**config.mk**
```make
export PLATFORM = asap7
export DESIGN_NAME = cdb_arbiter
export DESIGN_NICKNAME = d
export VERILOG_FILES = /design/src/rtl/cdb_arbiter.sv
export SDC_FILE = /design/constraint.sdc
export NUM_CORES = 1
export LEC_CHECK = 0
export BUFFER_PORTS_ARGS = -buffer_cell BUFx2_ASAP7_75t_R
export CAP_MARGIN = 30
export CORE_MARGIN = 1
export CORE_UTILIZATION = 50
export CORNER = BC
export CTS_CLUSTER_DIAMETER = 8
export CTS_CLUSTER_SIZE = 28
export DETAILED_ROUTE_END_ITERATION = 16
export PLACE_DENSITY_LB_ADDON = 0.08
export SLEW_MARGIN = 10
export SYNTH_ARGS = -nofsm -noshare
export SYNTH_HDL_FRONTEND = slang
export SYNTH_SLANG_ARGS = --single-unit
```
**constraint.sdc**
```tcl
# times in ps, capacitances in fF
create_clock -name clk -period 740 [get_ports clk]
set_input_delay 74 -clock clk [delete_from_list [all_inputs] [get_ports clk]]
set_output_delay 74 -clock clk [all_outputs]
set_load 1 [all_outputs]
```
**src/rtl/cdb_arbiter.sv**
```systemverilog
// Round-robin arbiter and registered driver for the common data bus.
// Picks one requesting FU per clock. The FU granted on the previous edge is
// masked so that a request still held high is not broadcast twice. The
// winner's payload is registered onto cdb with the on bit set.
module cdb_arbiter #(
    parameter int N_REQ     = 5,
    parameter int PAYLOAD_W = 38,
    parameter int CNT_W     = 16
) (
    input  logic                         clk,
    input  logic                         rst,
    input  logic [N_REQ-1:0]             req,
    input  logic [N_REQ*PAYLOAD_W-1:0]   payload_in,
    input  logic                         flush,
    output logic [PAYLOAD_W:0]           cdb,
    output logic [N_REQ-1:0]             grant,
    output logic [CNT_W-1:0]             bcast_cnt
);

    localparam int PTR_W = (N_REQ > 1) ? $clog2(N_REQ) : 1;

    logic [PTR_W-1:0]       ptr;
    logic [N_REQ-1:0]       last;

    logic [N_REQ-1:0]       elig_p0;
    logic [2*N_REQ-1:0]     elig_rot_p0;
    logic                   win_vld_p0;
    logic [PTR_W-1:0]       win_idx_p0;
    logic [N_REQ-1:0]       win_oh_p0;
    logic [PAYLOAD_W-1:0]   win_payload_p0;
    int                     win_sum_p0;

    // Counter increment that holds at all-ones instead of wrapping.
    function automatic logic [CNT_W-1:0] sat_inc(input logic [CNT_W-1:0] v);
        return (&v) ? v : v + CNT_W'(1);
    endfunction

    // Pointer advance past the winner, wrapping N_REQ-1 back to 0.
    function automatic logic [PTR_W-1:0] wrap_inc(input logic [PTR_W-1:0] idx);
        return (idx == PTR_W'(N_REQ - 1)) ? '0 : idx + PTR_W'(1);
    endfunction

    // Arbitration: rotate eligible requests so ptr sits at bit 0, take the
    // first set bit, then map the offset back to an absolute FU index.
    always_comb begin
        elig_p0        = req & ~last;
        elig_rot_p0    = {elig_p0, elig_p0} >> ptr;
        win_vld_p0     = 1'b0;
        win_sum_p0     = 0;
        win_idx_p0     = '0;
        win_oh_p0      = '0;
        win_payload_p0 = '0;
        for (int k = 0; k < N_REQ; k++) begin
            if (!win_vld_p0 && elig_rot_p0[k]) begin
                win_vld_p0 = 1'b1;
                win_sum_p0 = int'(ptr) + k;
            end
        end
        if (win_sum_p0 >= N_REQ) begin
            win_sum_p0 = win_sum_p0 - N_REQ;
        end
        win_idx_p0 = PTR_W'(win_sum_p0);
        for (int i = 0; i < N_REQ; i++) begin
            if (win_vld_p0 && (win_idx_p0 == PTR_W'(i))) begin
                win_oh_p0[i]   = 1'b1;
                win_payload_p0 = payload_in[i*PAYLOAD_W +: PAYLOAD_W];
            end
        end
    end

    // ---- stage boundary: arbitration result registered onto the CDB ----
    // Bus, grant, mask, pointer and broadcast count update; flush or an
    // empty arbitration drives an idle bus and leaves ptr/count alone.
    always_ff @(posedge clk or negedge rst) begin
        if (!rst) begin
            cdb       <= '0;
            grant     <= '0;
            last      <= '0;
            ptr       <= '0;
            bcast_cnt <= '0;
        end else if (flush || !win_vld_p0) begin
            cdb       <= '0;
            grant     <= '0;
            last      <= '0;
        end else begin
            cdb       <= {1'b1, win_payload_p0};
            grant     <= win_oh_p0;
            last      <= win_oh_p0;
            ptr       <= wrap_inc(win_idx_p0);
            bcast_cnt <= sat_inc(bcast_cnt);
        end
    end

endmodule

```
* Word level (Yosys, flattened, before mapping)
Index checks and enable logic that the tools add are counted.
** Word-level totals
- Register bits :: 63
- Output and inout port bits :: 60
- Input bits :: 198
** Operators by class
- Bitwise gates (word level) :: 4
- Add/sub/neg operators :: 7
- Magnitude comparators :: 1
- Shift operators :: 1
- Equal/unequal tests :: 4
- Multiplexer cells :: 24
- Reduce and logical (&&, ||, !) cells :: 18
** Operators by type and width (number)
- 2-to-1 mux 38 bit :: 5
- 2-to-1 mux 32 bit :: 3
- 2-to-1 mux 39 bit :: 1
- >= comparator 32 x 4 -> 1 bit (second input constant) :: 1
- adder 16 x 1 -> 16 bit (second input constant) :: 1
- AND reduction 16 bit :: 1
- 2-to-1 mux 1 bit :: 10
- right shift 10 x 3 -> 5 bit :: 1
- logical AND 1 bit :: 9
- 2-to-1 mux 3 bit :: 3
- adder 3 x 2 -> 4 bit (second input constant) :: 2
- equality test 3 x 2 -> 1 bit (second input constant) :: 2
- AND 5 bit :: 1
- zero test 1 bit :: 5
- 2-to-1 mux 5 bit :: 1
- inverter 5 bit :: 1
- adder 3 x 1 -> 4 bit (second input constant) :: 1
- adder 3 x 3 -> 4 bit (second input constant) :: 1
- 2-to-1 mux 4 bit :: 1
- adder 3 x 1 -> 3 bit (second input constant) :: 1
- equality test 3 x 1 -> 1 bit (second input constant) :: 1
- equality test 3 bit (second input constant) :: 1
- zero test 3 bit :: 1
- subtractor 3 bit (second input constant) :: 1
- other kinds (3) :: 4

* Depth between registers and ports, before layout
Gate-level depths: netlist of run 1.
- Word-level depth :: 26
- Mapped depth :: 15

* Worst setup path after synthesis of run 1
Ideal clock, no wire load.
- Path kind :: input -> register
- Start point :: input port req[4]
- End point :: register cdb[17]
- Stages on the path :: 12
- Arrival time :: 332.1 ps
- Buffers on the path :: 2
- Setup slack :: 393.2 ps
- Setup time :: 14.6 ps
- Path through :: NAND2x1 -> OA211x2 -> OR3x2 -> OA211x2 -> OA211x2 -> AOI211x1 -> AND3x1 -> OA211x2 -> BUFx6f -> BUFx12f -> AO22x2 -> OA21x2
** Between the ends
- Word-level cells in the longest chain between the ends :: 25
- Elaborated cells on any way between the ends :: 41
** Ends and longest elaborated chain
- start: declaration :: RTL line 12 : input logic [N_REQ-1:0] req,
- AND 5 bit * :: RTL line 46 : elig_p0 = req & ~last;
- right shift 10 x 3 -> 5 bit * :: RTL line 47 : elig_rot_p0 = {elig_p0, elig_p0} >> ptr;
- 2-to-1 mux 1 bit :: RTL line 54 : if (!win_vld_p0 && elig_rot_p0[k]) begin
- zero test 1 bit :: RTL line 54
- logical AND 1 bit :: RTL line 54
- 2-to-1 mux 1 bit :: RTL line 54
- zero test 1 bit :: RTL line 54
- logical AND 1 bit :: RTL line 54
- (+5 left out)
- logical AND 1 bit :: RTL line 54
- 2-to-1 mux 32 bit :: RTL line 54
- >= comparator 32 x 4 -> 1 bit or subtractor 3 bit (tied branches) :: RTL line 59, 60
- 2-to-1 mux 3 bit :: RTL line 59 : if (win_sum_p0 >= N_REQ) begin
- zero test 3 bit :: RTL line 64 : if (win_vld_p0 && (win_idx_p0 == PTR_W'(i))) begin
- logical AND 1 bit :: RTL line 64
- 2-to-1 mux 38 bit (5 in a row) :: RTL line 64
- 2-to-1 mux 39 bit * :: RTL line 81 : end else if (flush || !win_vld_p0) begin
- end signal: assignment :: RTL line 86 : cdb <= {1'b1, win_payload_p0};
- end: declaration :: RTL line 15 : output logic [PAYLOAD_W:0] cdb,
Mark *: on every way between the ends. The rest lies on a longest branch, timed or not.
A chain may end at the register's enable or synchronous reset.

* Final worst setup path of run 1
- Start point :: register ptr[1]
- End point :: register cdb[27]
** Between the ends
- Word-level cells in the longest chain between the ends :: 24
- Elaborated cells on any way between the ends :: 44
** Ends and longest elaborated chain
- start: declaration :: RTL line 22 : logic [PTR_W-1:0] ptr;
- start signal: assignment :: RTL line 89 : ptr <= wrap_inc(win_idx_p0);
- right shift 10 x 3 -> 5 bit :: RTL line 47
- 2-to-1 mux 1 bit :: RTL line 54
- zero test 1 bit :: RTL line 54
- logical AND 1 bit :: RTL line 54
- 2-to-1 mux 1 bit :: RTL line 54
- zero test 1 bit :: RTL line 54
- logical AND 1 bit :: RTL line 54
- 2-to-1 mux 1 bit :: RTL line 54
- (+4 left out)
- logical AND 1 bit :: RTL line 54
- 2-to-1 mux 32 bit :: RTL line 54
- >= comparator 32 x 4 -> 1 bit or subtractor 3 bit (tied branches) :: RTL line 59, 60
- 2-to-1 mux 3 bit :: RTL line 59
- zero test 3 bit :: RTL line 64
- logical AND 1 bit :: RTL line 64
- 2-to-1 mux 38 bit (5 in a row) :: RTL line 64
- 2-to-1 mux 39 bit * :: RTL line 81
Marked as above.

==> results of run 1 <==
## per-stage QoR
step | hold slack, ps | area (um^2)
4_1_cts | 42.56 | 92.69
6_report | 18.86 | 93.56
2_1_floorplan | 39.74 | 72.81
3_5_place_dp | 42.06 | 91.30
3_3_place_gp | 41.45 | 90.66
5_1_grt | 16.26 | 93.56
## final cells by class
| type | instances | share of cell area [%] |
|---|---|---|
| multi-input combinational | 337 | 42.61 |
| sequential | 63 | 25.53 |
| timing repair buffer | 264 | 21.65 |
| inverter | 66 | 3.117 |
| tie | 63 | 2.945 |
| tap | 86 | 2.680 |
| clock buffer | 13 | 1.403 |
| clock inverter | 1 | 0.07792 |
## layer usage
| metal | track usage [%] | vias to the layer above |
|---|---|---|
| M1 | - | 2377 |
| M2 | 27.05 | 3316 |
| M3 | 22.75 | 597 |
| M4 | 5.401 | 159 |
| M5 | 7.851 | 0 |
| M6 | 0 | 0 |
| M7 | 0 | - |
## worst max-delay path by stage
stage                                  start  slack [ps]  depth (start not counted)           endpoint
final                     ptr[1]$_DFFE_PN0N_         262                          9  cdb[27]$_DFF_PN0_
after global routing      ptr[1]$_DFFE_PN0N_         250                          9  cdb[27]$_DFF_PN0_
after CTS                 ptr[1]$_DFFE_PN0N_         262                          9  cdb[15]$_DFF_PN0_
after detailed placement  ptr[1]$_DFFE_PN0N_         263                          9  cdb[33]$_DFF_PN0_
after global placement    ptr[1]$_DFFE_PN0N_         274                          9  cdb[22]$_DFF_PN0_
after floorplan                       req[4]         393                         12  cdb[17]$_DFF_PN0_
## cell usage in the layout, fill, tap and decap left out, types with 2 or more instances in the layout
| master | netlist | final |
|---|---|---|
| OA21x2 | 78 | 78 |
| NOR3x1 | 4 | 4 |
| AO31x2 | 5 | 5 |
| AO221x1 | 31 | 31 |
| BUFx2 | 27 | 260 |
| OR4x1 | 10 | 10 |
| AND2x2 | 21 | 21 |
| INVx2 | 2 | 2 |
| OR3x2 | 2 | 2 |
| AO21x1 | 12 | 12 |
| AND4x1 | 11 | 11 |
| XNOR2x1 | 2 | 2 |
| AO22x2 | 10 | 10 |
| AO22x1 | 32 | 32 |
| INVx1 | 64 | 64 |
| NOR2x1 | 8 | 8 |
| OR2x2 | 8 | 8 |
| OR3x1 | 19 | 19 |
| AOI21x1 | 6 | 6 |
| OA211x2 | 18 | 18 |
| BUFx16f | 0 | 2 |
| AO211x2 | 2 | 2 |
| BUFx6f | 1 | 3 |
| DFFASRHQNx1 | 63 | 63 |
| BUFx4 | 0 | 9 |
| OAI21x1 | 7 | 7 |
| OA31x2 | 10 | 10 |
| TIEHIx1 | 1 | 63 |
| XNOR2x2 | 10 | 10 |
| AND3x1 | 6 | 6 |
| NAND3x1 | 3 | 3 |
| NAND2x1 | 16 | 16 |
## flip-flops by register name (all words and copies together), names as in the netlist
name       cells
ptr            3
cdb           39
last           5
bcast_cnt     16
## logic make-up after synthesis
family	Yosys count
flops	63
simple gates	112
buf+inv	102
compound gates	213
xor+xnor	12
other cells	1
## critical path, stage by stage (launching register included)
cell	delay [ps]
DFFASRHQNx1	95
INVx1	64
AO31x2	41
AND4x2	37
AND4x1	29
AO211x2	28
NOR2x1	15
AO22x1	88
AO22x1	50
OA31x2	19
==> results.yml, run 1 <==
cells_and_area:
  multi_input_area_um2: 39.86
  n_antenna_cell: 0
  final_util_pct: 68.46
  drive_gt1_share_pct: 55.39
  layout-area-overhead-vs-synth_pct: 33.46
  instances_no_fill: 893
  seq_area_um2: 23.88
  n_fill_cell: 741
  nNetsFinal: 1002
worst_setup_path:
  crit_type: "reg2reg"
  rrSetupSlack_ps: 262
  end_kind: "register"
  timing.rr.end: "cdb[27]$_DFF_PN0_"
  r2r_start: "ptr[1]$_DFFE_PN0N_"
  cp_max_fo: 40
  critical_path.startpoint_type: "register"
  worstRegToRegCells: 9
  worstPathArrival_ps: 521
  required_ps: 783
placement:
  portBuffers: 257
  hpwl_um: 1567
  post-place-cells: 876
  gp_congestion: 0.6072
  detailedPlace.worstSlack_ps: 263.1
drt:
  via_per_inst: 7.222
  route.detailed.wl_per_inst_um: 2.263
  top_layer_used: "M5"
  dr.pass1.iters: 4
  drtIter0Drc: 183
  vias: 6449
  routed_wirelength_um: 2021
  m4_wirelength_um: 297
  routedLengthm2_um: 655
  drtAntennaViolNets: 0
  post-route-drc-count: 0
  m3_length_um: 873
outcome:
  status: "complete, no violations"
sta:
  skew_ps: 2.641
  period_needed_ps: 478.0
  tightest_slew_ps: 193.4
  fin_tns_setup_ps: 0
  slew_headroom_pct: 39.56
  hold_viol: 0
  setup_violations: 0
  rsz0062_at_grt: "no"
  setup_ws_ps: 262.0
  period_share_pct: 64.59
  maxSlewViolCount: 0
  clock.fmax_ghz: 2.092
global_route:
  first_global_vias: 6067
  grt_max_degree: 64
  grt.overflow.total: 0
  grt_pass1_wl_um: 3089
  track_usage_pct: 12.67
synthesis:
  yosys-top-cells-area: "DFFASRHQNx1 34%, OA21x2 11%, AO221x1 6.4%"
  synth_compound_area_share_pct: 38.44
  synth_cell_types: 39
  yosysSeqAreaShare_pct: 34.07
  synth_xor_area_share_pct: 2.787
  synth_comb_area_leader: "compound AO/OA/AOI/OAI gates"
  synth.avg_cell_area_um2: 0.1394
  ys_warn_count: 1
  netlist_top_cells_count: "78 x OA21x2, 64 x INVx1, 63 x DFFASRHQNx1, 32 x AO22x1, 31 x AO221x1"
  synthMostInstantiatedCell: "OA21x2"
  async_flop_share_pct: 100.0
  ys_ff_latch: 63
  yosysTopAreaCell: "DFFASRHQNx1"
  synthAdderAreaFrac_pct: 0
  yosys.area.top_type_share_pct: 34.07
  syn_area_um2: 70.10
  synthSimpleGateAreaFrac_pct: 15.64
  yosys_most_used_dff: "DFFASRHQNx1"
  syn_inst: 503
cts:
  ctsResizeCount: 0
  postCtsSetupBuffers: 0
  cts.sinks: 63
  root_buffer: "BUFx4"
  clock_path_buffers: 2
  cts_tree: "done"
  worstSkewPairLatency_ps: 47
  h-tree-depth: 3
  path_clk_slew_ps: 16
  hold_buffers: 0
  cts_buffers: 9
hold_path:
  min_path_type: "in2async"
floorplan:
  die_area_um2: 191.5
  ioPinCount: 258
  start_util_pct: 51.29
  core-area_um2: 136.7
  dieWidth_um: 13.84
  fp-row-count: 43
  die_y_um: 13.84
flow_run:
  maxCapViolCount: 0
Power of run 1 is not shown: default switching activity piles up to over one toggle a cycle in this logic, so the estimate is an artifact.
==> inputs of run 2 (changes only) <==
--- a/config.mk
+++ b/config.mk
@@ -8,7 +8,7 @@
 export BUFFER_PORTS_ARGS = -buffer_cell BUFx2_ASAP7_75t_R
 export CAP_MARGIN = 30
 export CORE_MARGIN = 1
-export CORE_UTILIZATION = 50
+export CORE_UTILIZATION = 49
 export CORNER = BC
 export CTS_CLUSTER_DIAMETER = 8
 export CTS_CLUSTER_SIZE = 28
==> constraint.sdc (replaced) <==
# times in ps, capacitances in fF
create_clock -name clk -period 455 [get_ports clk]
set_input_delay 45.5 -clock clk [delete_from_list [all_inputs] [get_ports clk]]
set_output_delay 45.5 -clock clk [all_outputs]
set_load 1 [all_outputs]
==> run 2 against run 1 <==
  * Maximum frequency increased by 19%
  * Via count decreased by 0.60%
  * Largest cell class unchanged
  * Wire length decreased by 4.0%
  * Utilization decreased by 2.2 points
==> results.yml, run 2 (synthesis gave the netlist of run 1 again) <==
worst_setup_path:
  worstRegToRegCells: 10
  end_kind: "register"
  cp_max_fo: 39
  crit_type: "reg2reg"
  critical_path.startpoint_type: "register"
  required_ps: 489
  rrSetupSlack_ps: 54
  worstPathArrival_ps: 434
  r2r_start: "ptr[2]$_DFFE_PN0N_"
  timing.rr.end: "cdb[27]$_DFF_PN0_"
cts:
  cts_buffers: 9
  root_buffer: "BUFx4"
  path_clk_slew_ps: 17
  h-tree-depth: 3
  cts_tree: "done"
  cts.sinks: 63
  worstSkewPairLatency_ps: 47
  postCtsSetupBuffers: 0
  clock_path_buffers: 2
  ctsResizeCount: 0
  hold_buffers: 0
floorplan:
  start_util_pct: 49.44
  ioPinCount: 258
  core-area_um2: 141.8
  fp-row-count: 44
  dieWidth_um: 13.96
  die_y_um: 13.96
  die_area_um2: 194.9
placement:
  place_area_um2: 91.74
  hpwl_um: 1526
  portBuffers: 257
  gp_congestion: 0.5892
cells_and_area:
  n_antenna_cell: 0
  reg.largest.list: "cdb x39, bcast_cnt x16, last x5"
  layout_commonest_cell: "BUFx2"
  seq_area_um2: 23.88
  largest_reg_flops: 39
  nNetsFinal: 1007
  multi_input_area_um2: 39.86
  n_fill_cell: 778
  final_area_um2: 93.92
  layout-area-overhead-vs-synth_pct: 33.98
  drive_gt1_share_pct: 55.77
  final_cell_mix: "257 x BUFx2, 78 x OA21x2, 64 x INVx1"
  regMostFlops: "cdb"
global_route:
  grt_max_degree: 64
  grt.overflow.total: 0
  grt_pass1_wl_um: 2974
  first_global_vias: 6119
  track_usage_pct: 12.02
drt:
  drtAntennaViolNets: 0
  route.detailed.wl_per_inst_um: 2.151
  via_per_inst: 7.106
  dr.pass1.iters: 4
  post-route-drc-count: 0
  routed_wirelength_um: 1940
  vias: 6410
  drtIter0Drc: 163
sta:
  period_needed_ps: 400.6
  tightest_slew_ps: 110.7
  maxSlewViolCount: 0
  slew_headroom_pct: 65.40
  hold_viol: 0
  rsz0062_at_grt: "no"
  period_share_pct: 88.04
  setup_violations: 0
  hold_slack_ps: 9.852
  skew_ps: 2.744
  clock.fmax_ghz: 2.496
  fin_tns_setup_ps: 0
hold_path:
  min_path_type: "in2async"
outcome:
  status: "complete, no violations"
flow_run:
  maxCapViolCount: 0
## run 2: layout make-up
cell class | instances | share of cell area, %
Tap cell | 88 | 2.732
Timing Repair Buffer | 269 | 21.38
Sequential cell | 63 | 25.43
Inverter | 66 | 3.105
Clock inverter | 4 | 0.3260
Clock buffer | 12 | 1.661
Tie cell | 63 | 2.934
Multi-Input combinational cell | 337 | 42.44
## run 2: how the worst max path moves through the flow
stage / startpoint / to
after global placement: ptr[2]$_DFFE_PN0N_ / cdb[37]$_DFF_PN0_
final: ptr[2]$_DFFE_PN0N_ / cdb[27]$_DFF_PN0_
after floorplan: ptr[0]$_DFFE_PN0N_ / cdb[17]$_DFF_PN0_
after global routing: ptr[2]$_DFFE_PN0N_ / cdb[21]$_DFF_PN0_
after detailed placement: ptr[2]$_DFFE_PN0N_ / cdb[21]$_DFF_PN0_
after CTS: ptr[2]$_DFFE_PN0N_ / cdb[21]$_DFF_PN0_
## run 2: per-stage QoR
stage | instances | setup WS (ps) | utilization [%]
floorplan | 565 | 121.6 | -
global placement | 885 | 67.84 | 64.71
detailed placement | 885 | 59.05 | 64.71
CTS | 901 | 54.77 | 66.02
global route | 902 | 39.08 | 66.25
finish | 902 | 54.41 | 66.25
## run 2: metal layers
metal	wire length (um)	GRT usage [%]
M7	0	0
M6	0	0
M5	166	6.206
M4	308	5.801
M3	847	22.37
M2	617	25.03
## run 2: worst max-delay path: stages, from the launching register on
cell         delay (ps)
DFFASRHQNx1          66
INVx2                29
OA211x2              45
OR3x2                34
AND4x2               25
AO21x1               22
AOI211x1             26
AND3x1               25
OA211x2              56
AO22x1               33
OA31x2               20
Power of run 2 is left out for the same reason.
==> inputs of run 3 (changes only) <==
--- a/config.mk
+++ b/config.mk
@@ -5,10 +5,11 @@
 export SDC_FILE = /design/constraint.sdc
 export NUM_CORES = 1
 export LEC_CHECK = 0
+export ABC_AREA = 1
 export BUFFER_PORTS_ARGS = -buffer_cell BUFx2_ASAP7_75t_R
 export CAP_MARGIN = 30
 export CORE_MARGIN = 1
-export CORE_UTILIZATION = 49
+export CORE_UTILIZATION = 50
 export CORNER = BC
 export CTS_CLUSTER_DIAMETER = 8
 export CTS_CLUSTER_SIZE = 28
==> run 3 against run 2 <==
  * Area after synthesis up 32%
  * First-iteration DRC count down 19%
  * Via count up 17%
  * Maximum frequency down 4.8%
  * Utilization down 2.5 points
  * Synthesized cell count up 50%
  * Wire length up 19%
  * Hold slack worse by 2.6 ps
  * Non-clock buffer count up 6
  * Flip-flop and latch count unchanged
==> results.yml, run 3 <==
synthesis:
  synthAdderAreaFrac_pct: 0
  ys_warn_count: 1
  netlist_top_cells_count: "126 x INVx1, 90 x NAND2x1, 89 x NOR2x1, 83 x OAI21x1, 82 x AOI21x1"
  yosys-top-cells-area: "DFFASRHQNx1 26%, OAI21x1 10%, AOI21x1 10%"
  yosys.area.top_type_share_pct: 25.80
  synth.avg_cell_area_um2: 0.1226
  yosys_most_used_dff: "DFFASRHQNx1"
  syn_inst: 755
  ys_ff_latch: 63
  synth_xor_area_share_pct: 2.945
  synthMostInstantiatedCell: "INVx1"
  async_flop_share_pct: 100.0
  yosysSeqAreaShare_pct: 25.80
  yosysTopAreaCell: "DFFASRHQNx1"
  synth_comb_area_leader: "simple AND/OR/NAND/NOR gates"
  synthSimpleGateAreaFrac_pct: 36.71
  synth_cell_types: 30
  syn_area_um2: 92.58
  synth_compound_area_share_pct: 23.46
placement:
  portBuffers: 257
  place_area_um2: 114.8
  gp_congestion: 0.5747
  hpwl_um: 1880
  post-place-cells: 1146
global_route:
  grt_max_degree: 54
  grt_pass1_wl_um: 3618
  track_usage_pct: 11.70
  first_global_vias: 7373
  grt.overflow.total: 0
cells_and_area:
  final_area_um2: 116.6
  nNetsFinal: 1255
  regMostFlops: "cdb"
  reg.largest.list: "cdb x39, bcast_cnt x16, last x5"
  final_cell_mix: "257 x BUFx2, 126 x INVx1, 89 x NAND2x1"
  final_util_pct: 63.74
  n_antenna_cell: 0
  drive_gt1_share_pct: 31.54
  layout-area-overhead-vs-synth_pct: 25.97
  n_fill_cell: 1129
  layout_commonest_cell: "BUFx2"
  instances_no_fill: 1162
  largest_reg_flops: 39
flow_run:
  maxCapViolCount: 0
drt:
  route.detailed.wl_per_inst_um: 1.982
  m3_length_um: 1017
  m4_wirelength_um: 311
  dr.pass1.iters: 3
  routed_wirelength_um: 2303
  post-route-drc-count: 0
  routedLengthm2_um: 778
  vias: 7497
  drtIter0Drc: 132
  drtAntennaViolNets: 0
  via_per_inst: 6.452
cts:
  path_clk_slew_ps: 18
  hold_buffers: 0
  cts_buffers: 9
  ctsResizeCount: 0
  cts.sinks: 63
  clock_path_buffers: 2
  worstSkewPairLatency_ps: 48
  h-tree-depth: 3
  postCtsSetupBuffers: 0
  root_buffer: "BUFx4"
  cts_tree: "done"
sta:
  period_needed_ps: 421.0
  maxSlewViolCount: 0
  rsz0062_at_grt: "no"
  period_share_pct: 92.52
  fin_tns_setup_ps: 0
  clock.fmax_ghz: 2.376
  setup_violations: 0
  skew_ps: 3.173
  slew_headroom_pct: 62.48
  tightest_slew_ps: 120.1
  hold_viol: 0
worst_setup_path:
  r2r_start: "ptr[0]$_DFFE_PN0N_"
  crit_type: "reg2reg"
  path_buf_inv: 4
  critical_path.startpoint_type: "register"
  path_delay_family: "simple AND/OR/NAND/NOR gates"
  required_ps: 488
  path_cells: "BUFx6f > INVx3 > AOI21x1 > OAI21x1 > AOI21x1 > NOR2x2 > NOR2x2 > NAND3x2 > NOR2x1 > NOR2x1 > AOI21x1 > AOI211x1 > INVx1 > NAND2x2 > BUFx3 > NAND3x1 > NAND2x1 > NOR2x1 > AOI21x1"
  slowest_stage: "DFFASRHQNx1"
  timing.rr.end: "cdb[2]$_DFF_PN0_"
  worstPathArrival_ps: 454
  crit_path_frequent_cell: "AOI21x1"
  rrSetupSlack_ps: 34
  end_kind: "register"
  worstRegToRegCells: 19
  critPathMaxStageDelay_ps: 44
  cp_max_fo: 17
floorplan:
  fp-row-count: 50
  core-area_um2: 183.0
  die_y_um: 15.61
  dieWidth_um: 15.61
  die_area_um2: 243.6
  ioPinCount: 258
  start_util_pct: 50.60
hold_path:
  min_path_type: "in2async"
outcome:
  status: "complete, no violations"
[run 3: layout make-up]
class                           instances  area, um^2  share of cell area (%)
Sequential cell                        63       23.88                   20.48
Clock buffer                            9      0.9185                  0.7876
Clock inverter                          7      0.8748                  0.7501
Inverter                              132       5.890                   5.051
Tie cell                               63       2.756                   2.363
Multi-Input combinational cell        513       58.55                   50.21
Timing Repair Buffer                  275       20.83                   17.86
Tap cell                              100       2.916                   2.500
[run 3: worst reg2reg max path, stage delays in order (launching register included)]
cell and delay [ps]:
DFFASRHQNx1 44, BUFx6f 24, INVx3 24, AOI21x1 20
OAI21x1 16, AOI21x1 15, NOR2x2 16, NOR2x2 24
NAND3x2 25, NOR2x1 16, NOR2x1 11, AOI21x1 17
AOI211x1 28, INVx1 16, NAND2x2 33, BUFx3 35
NAND3x1 12, NAND2x1 10, NOR2x1 9, AOI21x1 12
[run 3: worst max path at each step]
stage,from,end,slack (ps),depth (start not counted)
finish,ptr[0]$_DFFE_PN0N_,cdb[2]$_DFF_PN0_,34,19
global route,ptr[0]$_DFFE_PN0N_,cdb[2]$_DFF_PN0_,13,19
CTS,ptr[0]$_DFFE_PN0N_,cdb[25]$_DFF_PN0_,39,17
detailed placement,ptr[0]$_DFFE_PN0N_,cdb[11]$_DFF_PN0_,42,18
global placement,ptr[0]$_DFFE_PN0N_,cdb[9]$_DFF_PN0_,45,18
floorplan,ptr[0]$_DFFE_PN0N_,cdb[11]$_DFF_PN0_,85,20
[run 3: kinds of logic (layout without fill, tap and decap cells)]
logic type                Yosys count  in the layout
AOI/OAI and AO/OA                 190            190
xor gates and xnor gates           17             17
buffers and inverters             178            423
DFF                                63             63
other                               1             63
and+or+nand+nor                   306            306
[run 3: metal layers]
metal,vias up,part of all wire (%),track usage (%)
M6,0,0,0
M2,3827,34,23.84
M1,2939,-,-
M4,178,14,6.601
M3,553,44,21.44
M7,-,0,0
M5,0,8.5,6.177
[run 3: through the flow]
step | hold slack, ps | worst slack (ps)
finish | 7.285 | 34.04
global placement | 39.14 | 44.73
detailed placement | 39.95 | 42.22
floorplan | 28.60 | 85.35
global route | 5.444 | 13.15
CTS | 6.828 | 38.94
Power of run 3 is left out for the same reason.
